[src/rtl/mult_accum.sv]
// Streaming multiply-accumulate: accepts a burst of operand pairs, registers
// each product, sums them into a wide accumulator and hands off the total.

module mult #(
  parameter bit IS_SIGNED = 1'b0,
  parameter int WIDTH     = 16
) (
  input  logic [WIDTH-1:0]   i_a,
  input  logic [WIDTH-1:0]   i_b,
  output logic [2*WIDTH-1:0] o_p
);
  logic [2*WIDTH-1:0] w_a_ext;
  logic [2*WIDTH-1:0] w_b_ext;

  // The low 2*WIDTH bits of the product of extended operands are exact for both signednesses.
  generate
    if (IS_SIGNED) begin : g_signed
      assign w_a_ext = {{WIDTH{i_a[WIDTH-1]}}, i_a};
      assign w_b_ext = {{WIDTH{i_b[WIDTH-1]}}, i_b};
    end else begin : g_unsigned
      assign w_a_ext = {{WIDTH{1'b0}}, i_a};
      assign w_b_ext = {{WIDTH{1'b0}}, i_b};
    end
  endgenerate

  assign o_p = w_a_ext * w_b_ext;
endmodule

module mult_accum #(
  parameter bit IS_SIGNED   = 1'b0,
  parameter int INPUT_WIDTH = 16,
  parameter int ACC_WIDTH   = 2*INPUT_WIDTH + 8,
  parameter int COUNT_WIDTH = 8
) (
  input  logic                   clk,
  input  logic                   rst,
  input  logic                   go,
  input  logic [COUNT_WIDTH-1:0] count,
  input  logic                   in_valid,
  output logic                   in_ready,
  input  logic [INPUT_WIDTH-1:0] in0,
  input  logic [INPUT_WIDTH-1:0] in1,
  output logic                   out_valid,
  input  logic                   out_ready,
  output logic [ACC_WIDTH-1:0]   result,
  output logic                   busy
);
  localparam int PW = 2*INPUT_WIDTH;

  typedef enum logic [1:0] {
    S_IDLE,
    S_ACCUM,
    S_DRAIN,
    S_DONE
  } state_t;

  state_t                 r_state;
  state_t                 w_next_state;
  logic [COUNT_WIDTH-1:0] r_remaining;
  logic [PW-1:0]          r_product;
  logic                   r_product_v;
  logic [ACC_WIDTH-1:0]   r_acc;
  logic [PW-1:0]          w_product;
  logic [ACC_WIDTH-1:0]   w_product_ext;
  logic                   w_accept;
  logic                   w_last;

  mult #(
    .IS_SIGNED (IS_SIGNED),
    .WIDTH     (INPUT_WIDTH)
  ) u_mult (
    .i_a (in0),
    .i_b (in1),
    .o_p (w_product)
  );

  generate
    if (ACC_WIDTH == PW) begin : g_ext_none
      assign w_product_ext = r_product;
    end else if (IS_SIGNED) begin : g_ext_sign
      assign w_product_ext = {{(ACC_WIDTH-PW){r_product[PW-1]}}, r_product};
    end else begin : g_ext_zero
      assign w_product_ext = {{(ACC_WIDTH-PW){1'b0}}, r_product};
    end
  endgenerate

  assign w_accept = in_valid && in_ready;
  assign w_last   = w_accept && (r_remaining == COUNT_WIDTH'(1));

  // NOTE: sequential state uses non-blocking assignments so every flop samples pre-edge values.
  always_ff @(posedge clk) begin
    if (rst) r_state <= S_IDLE;
    else     r_state <= w_next_state;
  end

  // NOTE: default assignment first so no path leaves the signal unassigned (no latch).
  always_comb begin
    w_next_state = r_state;
    case (r_state)
      S_IDLE:  if (go) w_next_state = (count == '0) ? S_DONE : S_ACCUM;
      S_ACCUM: if (w_last) w_next_state = S_DRAIN;
      S_DRAIN: w_next_state = S_DONE;
      S_DONE:  if (out_ready) w_next_state = S_IDLE;
      default: w_next_state = S_IDLE;
    endcase
  end

  always_comb begin
    in_ready  = (r_state == S_ACCUM);
    out_valid = (r_state == S_DONE);
    busy      = (r_state != S_IDLE);
  end

  always_ff @(posedge clk) begin
    if (rst) begin
      r_remaining <= '0;
      r_product   <= '0;
      r_product_v <= 1'b0;
      r_acc       <= '0;
    end else begin
      r_product_v <= w_accept;
      if (w_accept) begin
        r_product   <= w_product;
        r_remaining <= r_remaining - COUNT_WIDTH'(1);
      end
      // Starting a burst clears the sum; otherwise add the product registered last cycle.
      if ((r_state == S_IDLE) && go) begin
        r_remaining <= count;
        r_acc       <= '0;
      end else if (r_product_v) begin
        r_acc <= r_acc + w_product_ext;
      end
    end
  end

  assign result = r_acc;
endmodule

[config.mk]
export PLATFORM = ihp-sg13g2
export DESIGN_NAME = mult_accum
export DESIGN_NICKNAME = d
export VERILOG_FILES = /design/src/rtl/mult_accum.sv
export SDC_FILE = /design/constraint.sdc
export NUM_CORES = 1
export LEC_CHECK = 0
export BUFFER_PORTS_ARGS = -buffer_cell sg13g2_buf_2
export CORE_ASPECT_RATIO = 0.6
export CORE_MARGIN = 20
export CORE_UTILIZATION = 62
export CTS_CLUSTER_DIAMETER = 50
export DETAILED_ROUTE_END_ITERATION = 10
export PLACE_DENSITY = 0.92
export RECOVER_POWER = 25
export SYNTH_ARGS = -nofsm -noshare
export SYNTH_HDL_FRONTEND = slang
export SYNTH_SLANG_ARGS = --single-unit
[constraint.sdc]
create_clock -name clk -period 9.7 [get_ports clk]
set_clock_uncertainty 0.05 [all_clocks]
set_input_delay 1.94 -clock clk [delete_from_list [all_inputs] [get_ports clk]]
set_output_delay 1.94 -clock clk [all_outputs]
set_load 0.005 [all_outputs]
=== Word-level counts from Yosys, hierarchy flattened ===
Index checks and enable logic that the tools add are counted.
W data, S select, Z words.

* Add/sub/neg operators: 2
* Multiply operators: 1
* Equal/unequal tests: 7
* Muxes and demuxes: 7
* Reductions and logical operators: 9

{| class="wikitable"
|+ Operator list
! cell !! count
|-
| $add A40 B32 Y40 || 1
|-
| $mul A16 B16 Y32 || 1
|-
| $mux W8 || 2
|-
| $eq A8 B1 Y1 const B || 1
|-
| $logic_not A8 Y1 || 1
|-
| $mux W2 || 4
|-
| $pmux W2 S4 || 1
|-
| $sub A8 B1 Y8 const B || 1
|-
| $eq A2 B2 Y1 const B || 2
|-
| $ne A2 B1 Y1 const B || 2
|-
| $reduce_bool A2 Y1 || 2
|-
| $logic_and A1 B1 Y1 || 3
|-
| $reduce_and A3 Y1 || 1
|-
| $eq A2 B1 Y1 const B || 1
|-
| $logic_not A2 Y1 || 1
|-
| $ne A2 B2 Y1 const B || 1
|-
| $reduce_or A2 Y1 || 1
|}

* Flip-flop bits (word level): 83
* Input bits: 45

=== Longest topological paths before layout ===
Gate-level depths: netlist of run 1.

* Depth in word-level cells: 5
* Mapped depth: 35
* Depth with buffers taken out: 26

=== By module ===
Synthesis of run 1 repeated with hierarchy kept, for this count alone.

* Cells, all modules: 2,742
* Area, all modules: 30,300.6 sq um

{| class="wikitable"
|+ Modules (own cells, without submodules)
! module !! instances !! cells each !! area an instance (sq um) !! sequential area each (sq um)
|-
| mult || 1 || 2,046 || 20,536.0 || 0.0
|-
| mult_accum || 1 || 696 || 9,764.6 || 4,066.1
|}

=== Worst setup path before layout of run 1 ===
OpenSTA, ideal clock, no wires.

* Kind: input -> register
* From: input port in1[3]
* To: register r_product[27]
* Setup time: 0.126 ns
* Arrival time: 5.329 ns
* Slack: 4.195 ns
* Stages on the path: 31
* Path through: buf_4 > buf_8 > nand2_1 > xor2_1 > xnor2_1 > o21ai_1 > a221oi_1 > xnor2_1 > xor2_1 > xnor2_1 > xnor2_1 > or2_1 > buf_1 > a221oi_1 > or3_1 > and4_1 > o21ai_1 > a221oi_1 > o21ai_1 > buf_4 > and2_1 > o21ai_1 > a22oi_1 > o21ai_1 > buf_2 > a21o_1 > o21ai_1 > a221oi_1 > xnor2_1 > nand2_1 > a21oi_1

* Word-level cells in the longest chain between the ends: 1

{| class="wikitable"
|+ RTL lines
! item !! RTL line !! RTL
|-
| start, declared || 42 || <nowiki>input logic [INPUT_WIDTH-1:0] in1,</nowiki>
|-
| $mul A16 B16 Y32 || 26 || <nowiki>assign o_p = w_a_ext * w_b_ext;</nowiki>
|-
| end signal, assigned || 123 || <nowiki>r_product <= w_product;</nowiki>
|-
| end, declared || 60 || <nowiki>logic [PW-1:0] r_product;</nowiki>
|}

Every way passes these cells.
A chain may end at the register's enable or synchronous reset.

=== Final worst setup path of run 1 ===
* From: input port in0[4]
* To: register r_product[29]

* Word-level cells in the longest chain between the ends: 1

{| class="wikitable"
|+ RTL lines
! item !! RTL line !! RTL
|-
| start, declared || 41 || <nowiki>input logic [INPUT_WIDTH-1:0] in0,</nowiki>
|-
| $mul A16 B16 Y32 || 26 ||
|}

Every way passes these cells.

==> results of run 1 <==
[power groups by stage]
stage	logic, mW	clock network (mW)	registers, mW
6_report	2.27	0.376	0.537
2_1_floorplan	1.86	0	0.518
3_5_place_dp	2.22	0	0.540
4_1_cts	2.23	0.379	0.536
5_1_grt	2.48	0.392	0.540
3_3_place_gp	2.10	0	0.537
[how the worst min path moves through the flow]
stage,to,from,slack [ns]
3_3_place_gp,result[39],result[39],0.27
5_1_grt,r_product[25],r_product[25],0.31
3_5_place_dp,result[39],result[39],0.28
2_1_floorplan,r_product[30],r_product[30],0.25
6_report,r_product[25],r_product[25],0.29
4_1_cts,result[39],result[39],0.28
[sequential cells by signal, indices dropped and copies added, names as in the netlist]
register     flops
r_product       32
r_product_v      1
r_remaining      8
r_state          2
result          40
[cells in the final DEF (no fill, tap or decap), drive strengths merged, types with 80 or more instances in the layout]
cell	Yosys	layout
inv	67	80
nor2	240	240
tiehi	1	83
a21oi	168	168
and2	80	80
o21ai	220	220
dfrbpq	83	83
nand2	475	475
xnor2	348	348
xor2	160	160
buf	242	229
or2	89	89
[cell usage after synthesis, drive strengths merged]
cell,n
a21o,53
a21oi,168
a221oi,25
a22oi,42
and2,80
and3,10
and4,8
buf,242
dfrbpq,83
inv,67
mux2,11
nand2,475
nand2b,49
nand3,49
nand3b,13
nand4,35
nor2,240
nor2b,45
nor3,35
nor4,14
o21ai,220
or2,89
or3,8
or4,1
tiehi,1
xnor2,348
xor2,160
[critical path, delay by kind of cell]
family	cells	cell delay (ns)
XOR/XNOR	4	0.64
AND/OR/NAND/NOR	5	0.68
buffers and inverters	4	0.60
AO/OA/AOI/OAI	17	2.92
[kinds of logic after synthesis]
logic type                Yosys count  share of synthesized area [%]
and+or+nand+nor                  1151                           32.7
AOI/OAI and AO/OA                 508                           17.5
xor gates and xnor gates          508                           25.5
buffers and inverters             309                           9.48
DFF                                83                           14.1
muxes                              11                          0.691
other                               1                         0.0251
[metrics by stage]
| stage | instances | worst slack, ns | hold slack (ns) | util, % |
|---|---|---|---|---|
| after detailed placement | 2623 | 2.89 | 0.275 | 63.6 |
| after global routing | 2653 | 2.54 | 0.308 | 65.4 |
| after floorplan | 2653 | 4.20 | 0.250 | - |
| after global placement | 2623 | 3.18 | 0.272 | 63.6 |
| final | 2653 | 2.95 | 0.286 | 65.4 |
| after CTS | 2653 | 3.11 | 0.284 | 65.5 |
[final cells by class]
type                            count  area, um^2
Clock buffer                       17         771
Inverter                           67         365
Fill cell                        2378       15700
Sequential cell                    83        4070
Tie cell                           83         602
Timing Repair Buffer              212        1640
Clock inverter                     13        70.8
Multi-Input combinational cell   2178       22100
[layer usage]
layer / track usage, % / vias up / share of wire (%)
Metal4: 0.484 / 14 / 6.6
Metal2: 29.7 / 7493 / 51
Metal3: 17.9 / 808 / 42
Metal5: 0 / - / 0.15
Metal1: - / 8433 / -
==> out/qor.csv, run 1 <==
metric,value,unit
hp-class,reg -> reg,
cts_hold_buffers,0,
status,finished with violations,
htreeDepth,4,
placed_area,28800,um^2
cap_violations,0,
gp_congestion,0.471,
synth.area.top_cells,"xnor2_1 (18%), dfrbpq_1 (14%), nand2_1 (12%)",
routedWlPerCell,22.8,um
path_common_cell,o21ai_1,
crit_path_top_delay_cell,a221oi_1,
syn_area_per_cell,11.2,um^2
combPwrFrac,71.4,%
fin_area,29600,um^2
wl_metal4,4.02,mm
ios,88,
cts_buffers,17,
timing.final.max_slew_violations,0,
leakage,1130,nW
grt_pass1_wl,96.3,mm
cp.required,9.73,ns
diodes,0,
failed_checks,fanout limit,
intPower,1.67,mW
worstPathArrival,6.78,ns
routed_wl,60.5,mm
vias_per_cell,6.31,
crit_type,in -> reg,
reg2reg_to,result[39],
drc,0,
tightest_slew,0.454,ns
post-route-min-period,6.75,ns
grt_pass1_vias,15842,
crit_path_end,r_product[29],
grt_use_total,11.7,%
die_h,207,um
wl_metal3,25.5,mm
p_sw,1.51,mW
synth-seq-area-share,14.1,%
synth_area,28900,um^2
dr.pass1.iters,5,
path_clk_slew,0.02,ns
fanout_violations,1,
finalPower,3.19,mW
hold_depth,2,
r2r_slack,5.30,ns
clk-insertion-delay-late,0.22,ns
ys_types,33,
slowest_delay,0.36,ns
grt_max_degree,17,
nWellTaps,0,
max_freq,0.148,GHz
rows,43,
cp-start-kind,input port,
switching_share,47.5,%
hold_violations,0,
io_buffer_count,87,
antenna_found_initial,0,
synth_top_area_cell,xnor2_1,
vdd_ir_drop_max,4.18,mV
core,45300,um^2
ys_ff_latch,83,
critPathMaxFanout,8,
area_growth,2.45,%
cts_sinks,83,
initial_core_util,63.8,%
fin_crit_sh,69.6,%
overflow,0,
netlist_instances,2571,
cts_max_path_buffers,2,
p_per_area,108,nW/um^2
slew_headroom,81.9,%
cts_tree,done,
cp-end-kind,register,
ant_nets,0,
ys_warn_count,1,
drt_iter0_markers,1152,
post_cts_resize_count,0,
pwr-share-seq,16.8,%
final_nets,2687,
vias,16748,
clockRootBuffer,buf_16,
dieArea,66000,um^2
rsz0062_at_grt,false,
drive_above_1_share,3.24,%
setup_viol,0,
startpoint,in0[4],
die_x,319,um
synth_top_area_share,17.5,%
dpl.hpwl,49.9,mm
pwr-share-clk,11.8,%
reg2reg_depth,26,
post-cts-setup-buffers,0,
regToRegStartpoint,result[1],
setup_tns,0,ns
wl_metal2,30.9,mm
No activity file was read; power rests on OpenSTA's default activity.
==> inputs of run 2 (changes only) <==
==> constraint.sdc (replaced) <==
create_clock -name clk -period 6.6 [get_ports clk]
set_clock_uncertainty 0.05 [all_clocks]
set_input_delay 1.32 -clock clk [delete_from_list [all_inputs] [get_ports clk]]
set_output_delay 1.32 -clock clk [all_outputs]
set_load 0.005 [all_outputs]
==> run 2 against run 1 <==
- sequential power rose by 47%
- highest routed layer unchanged
- die area did not move
- routed wire length rose by 1.4%
- register-to-register slack got worse by 3.0 ns
- clock power rose by 48%
- the flow still finishes with violations (fanout limit)
- utilization barely moved
- non-clock buffer count did not move
==> out/qor.csv, run 2 (synthesis gave the netlist of run 1 again) <==
metric,value,unit,change
status,finished with violations,,
failed_checks,fanout limit,,
dieArea,66000,um^2,unchanged
max_freq,0.169,GHz,
fill_cells,2427,,+2.1%
p_sw,2.19,mW,+45%
intPower,2.46,mW,+47%
crit_type,in -> reg,,
gp_congestion,0.490,,+4.0%
area_growth,2.46,%,about the same
rsz0062_at_grt,false,,
placed_area,28800,um^2,about the same
dpl.hpwl,50.0,mm,+0.12%
pwr-share-clk,11.9,%,about the same
cp-start-kind,input port,,
fanout_violations,1,,unchanged
regToRegStartpoint,result[0],,
final_cell_mix,"nand2_1 (471), xnor2_1 (348), nor2_1 (240), o21ai_1 (220), a21oi_1 (163)",,
post_cts_resize_count,0,,unchanged
cts_sinks,83,,unchanged
cts_hold_buffers,0,,unchanged
setup_tns,0,ns,unchanged
clk-insertion-delay-late,0.22,ns,about the same
cts_tree,done,,
pwr-share-seq,17.0,%,+0.2 points
core,45300,um^2,unchanged
crit_path_top_delay_cell,a221oi_1,,
drive_above_1_share,3.32,%,+0.075 points
finalPower,4.65,mW,+46%
slowest_delay,0.37,ns,about the same
startpoint,in1[4],,
p_per_area,157,nW/um^2,+46%
cp-end-kind,register,,
ios,88,,unchanged
cts_max_path_buffers,2,,unchanged
vias,16929,,+1.1%
routed_wl,61.4,mm,+1.4%
combPwrFrac,71.1,%,-0.3 points
setup_viol,0,,unchanged
final_cells,2653,,unchanged
rows,43,,unchanged
post-cts-setup-buffers,0,,unchanged
tightest_slew,0.482,ns,+0.0287 ns
vias_per_cell,6.38,,+1.1%
antenna_found_initial,0,,unchanged
routedWlPerCell,23.1,um,+1.4%
reg2reg_to,result[39],,
htreeDepth,4,,unchanged
final_common_cell,nand2_1,,
crit_path_end,r_product[29],,
diodes,0,,unchanged
cp.required,6.63,ns,-3.10 ns
leakage,1120,nW,-1.4%
r2r_slack,2.28,ns,-3.02 ns
hold_violations,0,,unchanged
grt_pass1_wl,98.0,mm,+1.7%
dr.pass1.iters,5,,unchanged
dp_cells,2623,,unchanged
drt_iter0_markers,1134,,-1.6%
path_common_cell,o21ai_1,,
path_clk_slew,0.02,ns,about the same
timing.final.max_slew_violations,0,,unchanged
cap_violations,0,,unchanged
slew_headroom,80.8,%,-1.1 points
switching_share,47.1,%,-0.35 points
nWellTaps,0,,unchanged
grt_max_degree,17,,unchanged
io_buffer_count,87,,unchanged
largest_register_ffs,40,,unchanged
grt_pass1_vias,15861,,+0.12%
post-route-min-period,5.92,ns,
worstPathArrival,5.96,ns,-0.82 ns
die_h,207,um,unchanged
cts_buffers,17,,unchanged
die_x,319,um,unchanged
drc,0,,unchanged
ant_nets,0,,unchanged
overflow,0,,unchanged
hp-class,reg -> reg,,
critPathMaxFanout,8,,unchanged
reg2reg_depth,26,,unchanged
fin_area,29600,um^2,about the same
initial_core_util,63.8,%,unchanged
final_nets,2687,,unchanged
fin_crit_sh,89.7,%,
clockRootBuffer,buf_16,,
vdd_ir_drop_max,11.1,mV,+170%
grt_use_total,11.9,%,+0.23 points
## run 2: cell types whose count changed in the layout (fill, tap and decap cells not counted)
cell | previous run | this run
buf_2 | 57 | 59
buf_1 | 155 | 153
## run 2: worst min path at each step
stage	from	end	slack (ns)	cells after the start
CTS	result[39]	result[39]	0.29	2
finish	result[39]	result[39]	0.28	2
global route	result[39]	result[39]	0.32	2
global placement	result[39]	result[39]	0.28	2
floorplan	r_product[30]	r_product[30]	0.25	2
detailed placement	result[39]	result[39]	0.28	2
## run 2: final cells by class
type | count | area (um^2) | share of cell area (%)
Tie cell | 83 | 602 | 2.04
Multi-Input combinational cell | 2178 | 22100 | 74.6
Clock inverter | 13 | 70.8 | 0.239
Timing Repair Buffer | 212 | 1650 | 5.56
Clock buffer | 17 | 771 | 2.61
Inverter | 67 | 365 | 1.23
Sequential cell | 83 | 4070 | 13.7
## run 2: metal layers
| metal | global-route usage [%] | routed length [um] |
|---|---|---|
| Metal2 | 29.6 | 30500 |
| Metal3 | 18.8 | 26600 |
| Metal4 | 0.457 | 3970 |
| Metal5 | 0 | 219 |
## run 2: per-stage QoR
step / setup slack [ns] / util [%] / hold slack [ns]
floorplan: 1.72 / - / 0.250
global route: 0.372 / 65.4 / 0.319
detailed placement: 0.630 / 63.6 / 0.276
CTS: 0.835 / 65.5 / 0.287
global placement: 0.883 / 63.6 / 0.275
finish: 0.679 / 65.4 / 0.285
## run 2: critical path: cells and delay by family
kind	cells	cell delay, ns
AO/OA/AOI/OAI	18	3.05
XOR/XNOR	2	0.33
buffers and inverters	3	0.48
AND/OR/NAND/NOR	6	0.79
## run 2: power groups by stage
stage                     clock network, mW  registers [mW]  logic (mW)
final                                 0.556           0.790        3.31
after global routing                  0.581           0.794        3.60
after CTS                             0.560           0.789        3.24
after detailed placement                  0           0.794        3.22
after global placement                    0           0.790        3.08
after floorplan                           0           0.762        2.74
==> inputs of run 3 (changes only) <==
--- a/config.mk
+++ b/config.mk
@@ -6,7 +6,7 @@
 export NUM_CORES = 1
 export LEC_CHECK = 0
 export BUFFER_PORTS_ARGS = -buffer_cell sg13g2_buf_2
-export CORE_ASPECT_RATIO = 0.6
+export CORE_ASPECT_RATIO = 0.5
 export CORE_MARGIN = 20
 export CORE_UTILIZATION = 62
 export CTS_CLUSTER_DIAMETER = 50
==> run 3 against run 2 <==
- the run still ends with fanout limit unresolved
- largest cell class unchanged
- first-iteration DRC count is 24% lower
- count of clock-buffer cells in the layout stayed put
- non-clock buffer count is 1 lower
- maximum frequency is 1.6% higher
==> out/qor.csv, run 3 (synthesis gave the netlist of run 1 again) <==
metric,value,unit,change
die_x,345,um,+8.3%
cp-end-kind,register,,
critPathMaxFanout,8,,unchanged
die_h,193,um,-7.0%
cp.required,6.63,ns,about the same
cts_tree,done,,
initial_core_util,64.2,%,+0.45 points
cts_buffers,17,,unchanged
final_cells,2652,,-0.038%
dpl.hpwl,46.1,mm,-7.8%
setup_viol,0,,unchanged
dieArea,66500,um^2,+0.73%
leakage,1100,nW,-1.9%
cpLargestDelayFamily,compound AO/OA/AOI/OAI gates,,
largest_register_ffs,40,,unchanged
gp_congestion,0.481,,-1.9%
clockRootBuffer,buf_16,,
drt_iter0_markers,862,,-24%
worstHoldEndpoint,result[33],,
io_buffer_count,87,,unchanged
failed_checks,fanout limit,,
overflow,0,,unchanged
path_common_cell,o21ai_1,,
slew_headroom,83.5,%,+2.7 points
fill_cells,2420,,-0.29%
routed_wl,54.9,mm,-11%
final_common_cell,nand2_1,,
cts_hold_buffers,0,,unchanged
finalPower,4.59,mW,-1.4%
final_cell_mix,"nand2_1 (471), xnor2_1 (348), nor2_1 (240), o21ai_1 (220), a21oi_1 (163)",,
hold_start,result[33],,
rows,39,,-9.3%
crit_type,in -> reg,,
path_buf_inv,3,,unchanged
cap_violations,0,,unchanged
drc,0,,unchanged
vdd_ir_drop_max,11.8,mV,+5.9%
setup_tns,0,ns,unchanged
r2r_slack,2.78,ns,+0.50 ns
worstPathArrival,5.86,ns,-0.10 ns
hold_violations,0,,unchanged
ios,88,,unchanged
cts_max_path_buffers,2,,unchanged
timing.final.max_slew_violations,0,,unchanged
fin_area,29600,um^2,about the same
path_clk_slew,0.02,ns,about the same
diodes,0,,unchanged
worst_slack,0.772,ns,+0.0922 ns
post_cts_resize_count,0,,unchanged
tightest_slew,0.414,ns,-0.0687 ns
slowest_delay,0.34,ns,-0.03 ns
placed_area,28800,um^2,about the same
grt_use_total,10.6,%,-1.3 points
core,44900,um^2,-0.70%
max_freq,0.172,GHz,+1.6%
clk-insertion-delay-late,0.22,ns,about the same
grt_pass1_wl,89.2,mm,-9.0%
hp-class,reg -> reg,,
ant_nets,0,,unchanged
dr.pass1.iters,5,,unchanged
status,finished with violations,,
regToRegStartpoint,result[0],,
nWellTaps,0,,unchanged
reg2reg_depth,26,,unchanged
post-route-min-period,5.83,ns,-0.0922 ns
reg2reg_to,result[39],,
rsz0062_at_grt,false,,
p_per_area,155,nW/um^2,-1.3%
vias,16119,,-4.8%
post-cts-setup-buffers,0,,unchanged
fanout_violations,1,,unchanged
crit_path_top_delay_cell,a221oi_1,,
antenna_found_initial,0,,unchanged
hold_depth,2,,unchanged
final_nets,2686,,-0.037%
cp-start-kind,input port,,
grt_max_degree,17,,unchanged
grt_pass1_vias,15381,,-3.0%
vias_per_cell,6.08,,-4.7%
dp_cells,2622,,-0.038%
fin_crit_sh,88.3,%,-1.4 points
worst_hold_slack,0.285,ns,+0.000448 ns
post-route-util,65.8,%,+0.44 points
area_growth,2.43,%,about the same
place_ws,0.684,ns,+0.0542 ns
routedWlPerCell,20.7,um,-11%
drive_above_1_share,3.28,%,-0.036 points
cts_sinks,83,,unchanged
htreeDepth,4,,unchanged
==> run 3: changes by cell type in the layout (fill, tap and decap cells not counted), sizes merged <==
cell and delta:
buf -1
==> run 3: final cells by class <==
class,count,area (um^2),share of cell area [%]
Multi-Input combinational cell,2178,22100,74.6
Sequential cell,83,4070,13.8
Timing Repair Buffer,211,1640,5.54
Clock buffer,17,771,2.61
Tie cell,83,602,2.04
Inverter,67,365,1.23
Clock inverter,13,70.8,0.239
==> run 3: how the worst max path moves through the flow <==
stage / start / to / depth (start not counted)
after detailed placement: in1[6] / r_product[29] / 29
after global placement: in1[3] / r_product[27] / 29
after floorplan: in1[3] / r_product[27] / 31
after CTS: in1[6] / r_product[29] / 29
final: in1[6] / r_product[29] / 29
after global routing: in1[6] / r_product[29] / 29
==> run 3: routing by layer <==
layer	global-route usage [%]	up-vias	wire, um
Metal1	-	8442	-
Metal2	25.8	7069	27500
Metal3	17.3	606	24200
Metal4	0.247	2	3130
Metal5	0	-	29
==> run 3: tightest hold or removal path, cell delays in order, from the launching register on <==
cell,delay (ns)
dfrbpq_1,0.19
xnor2_1,0.09
nor2_1,0.03
==> run 3: power by group <==
| group | internal [mW] | switching (mW) | total (mW) |
|---|---|---|---|
| registers | 0.749 | 0.0390 | 0.788 |
| clock network | 0.377 | 0.167 | 0.545 |
| logic | 1.33 | 1.92 | 3.25 |
| total | 2.46 | 2.13 | 4.59 |
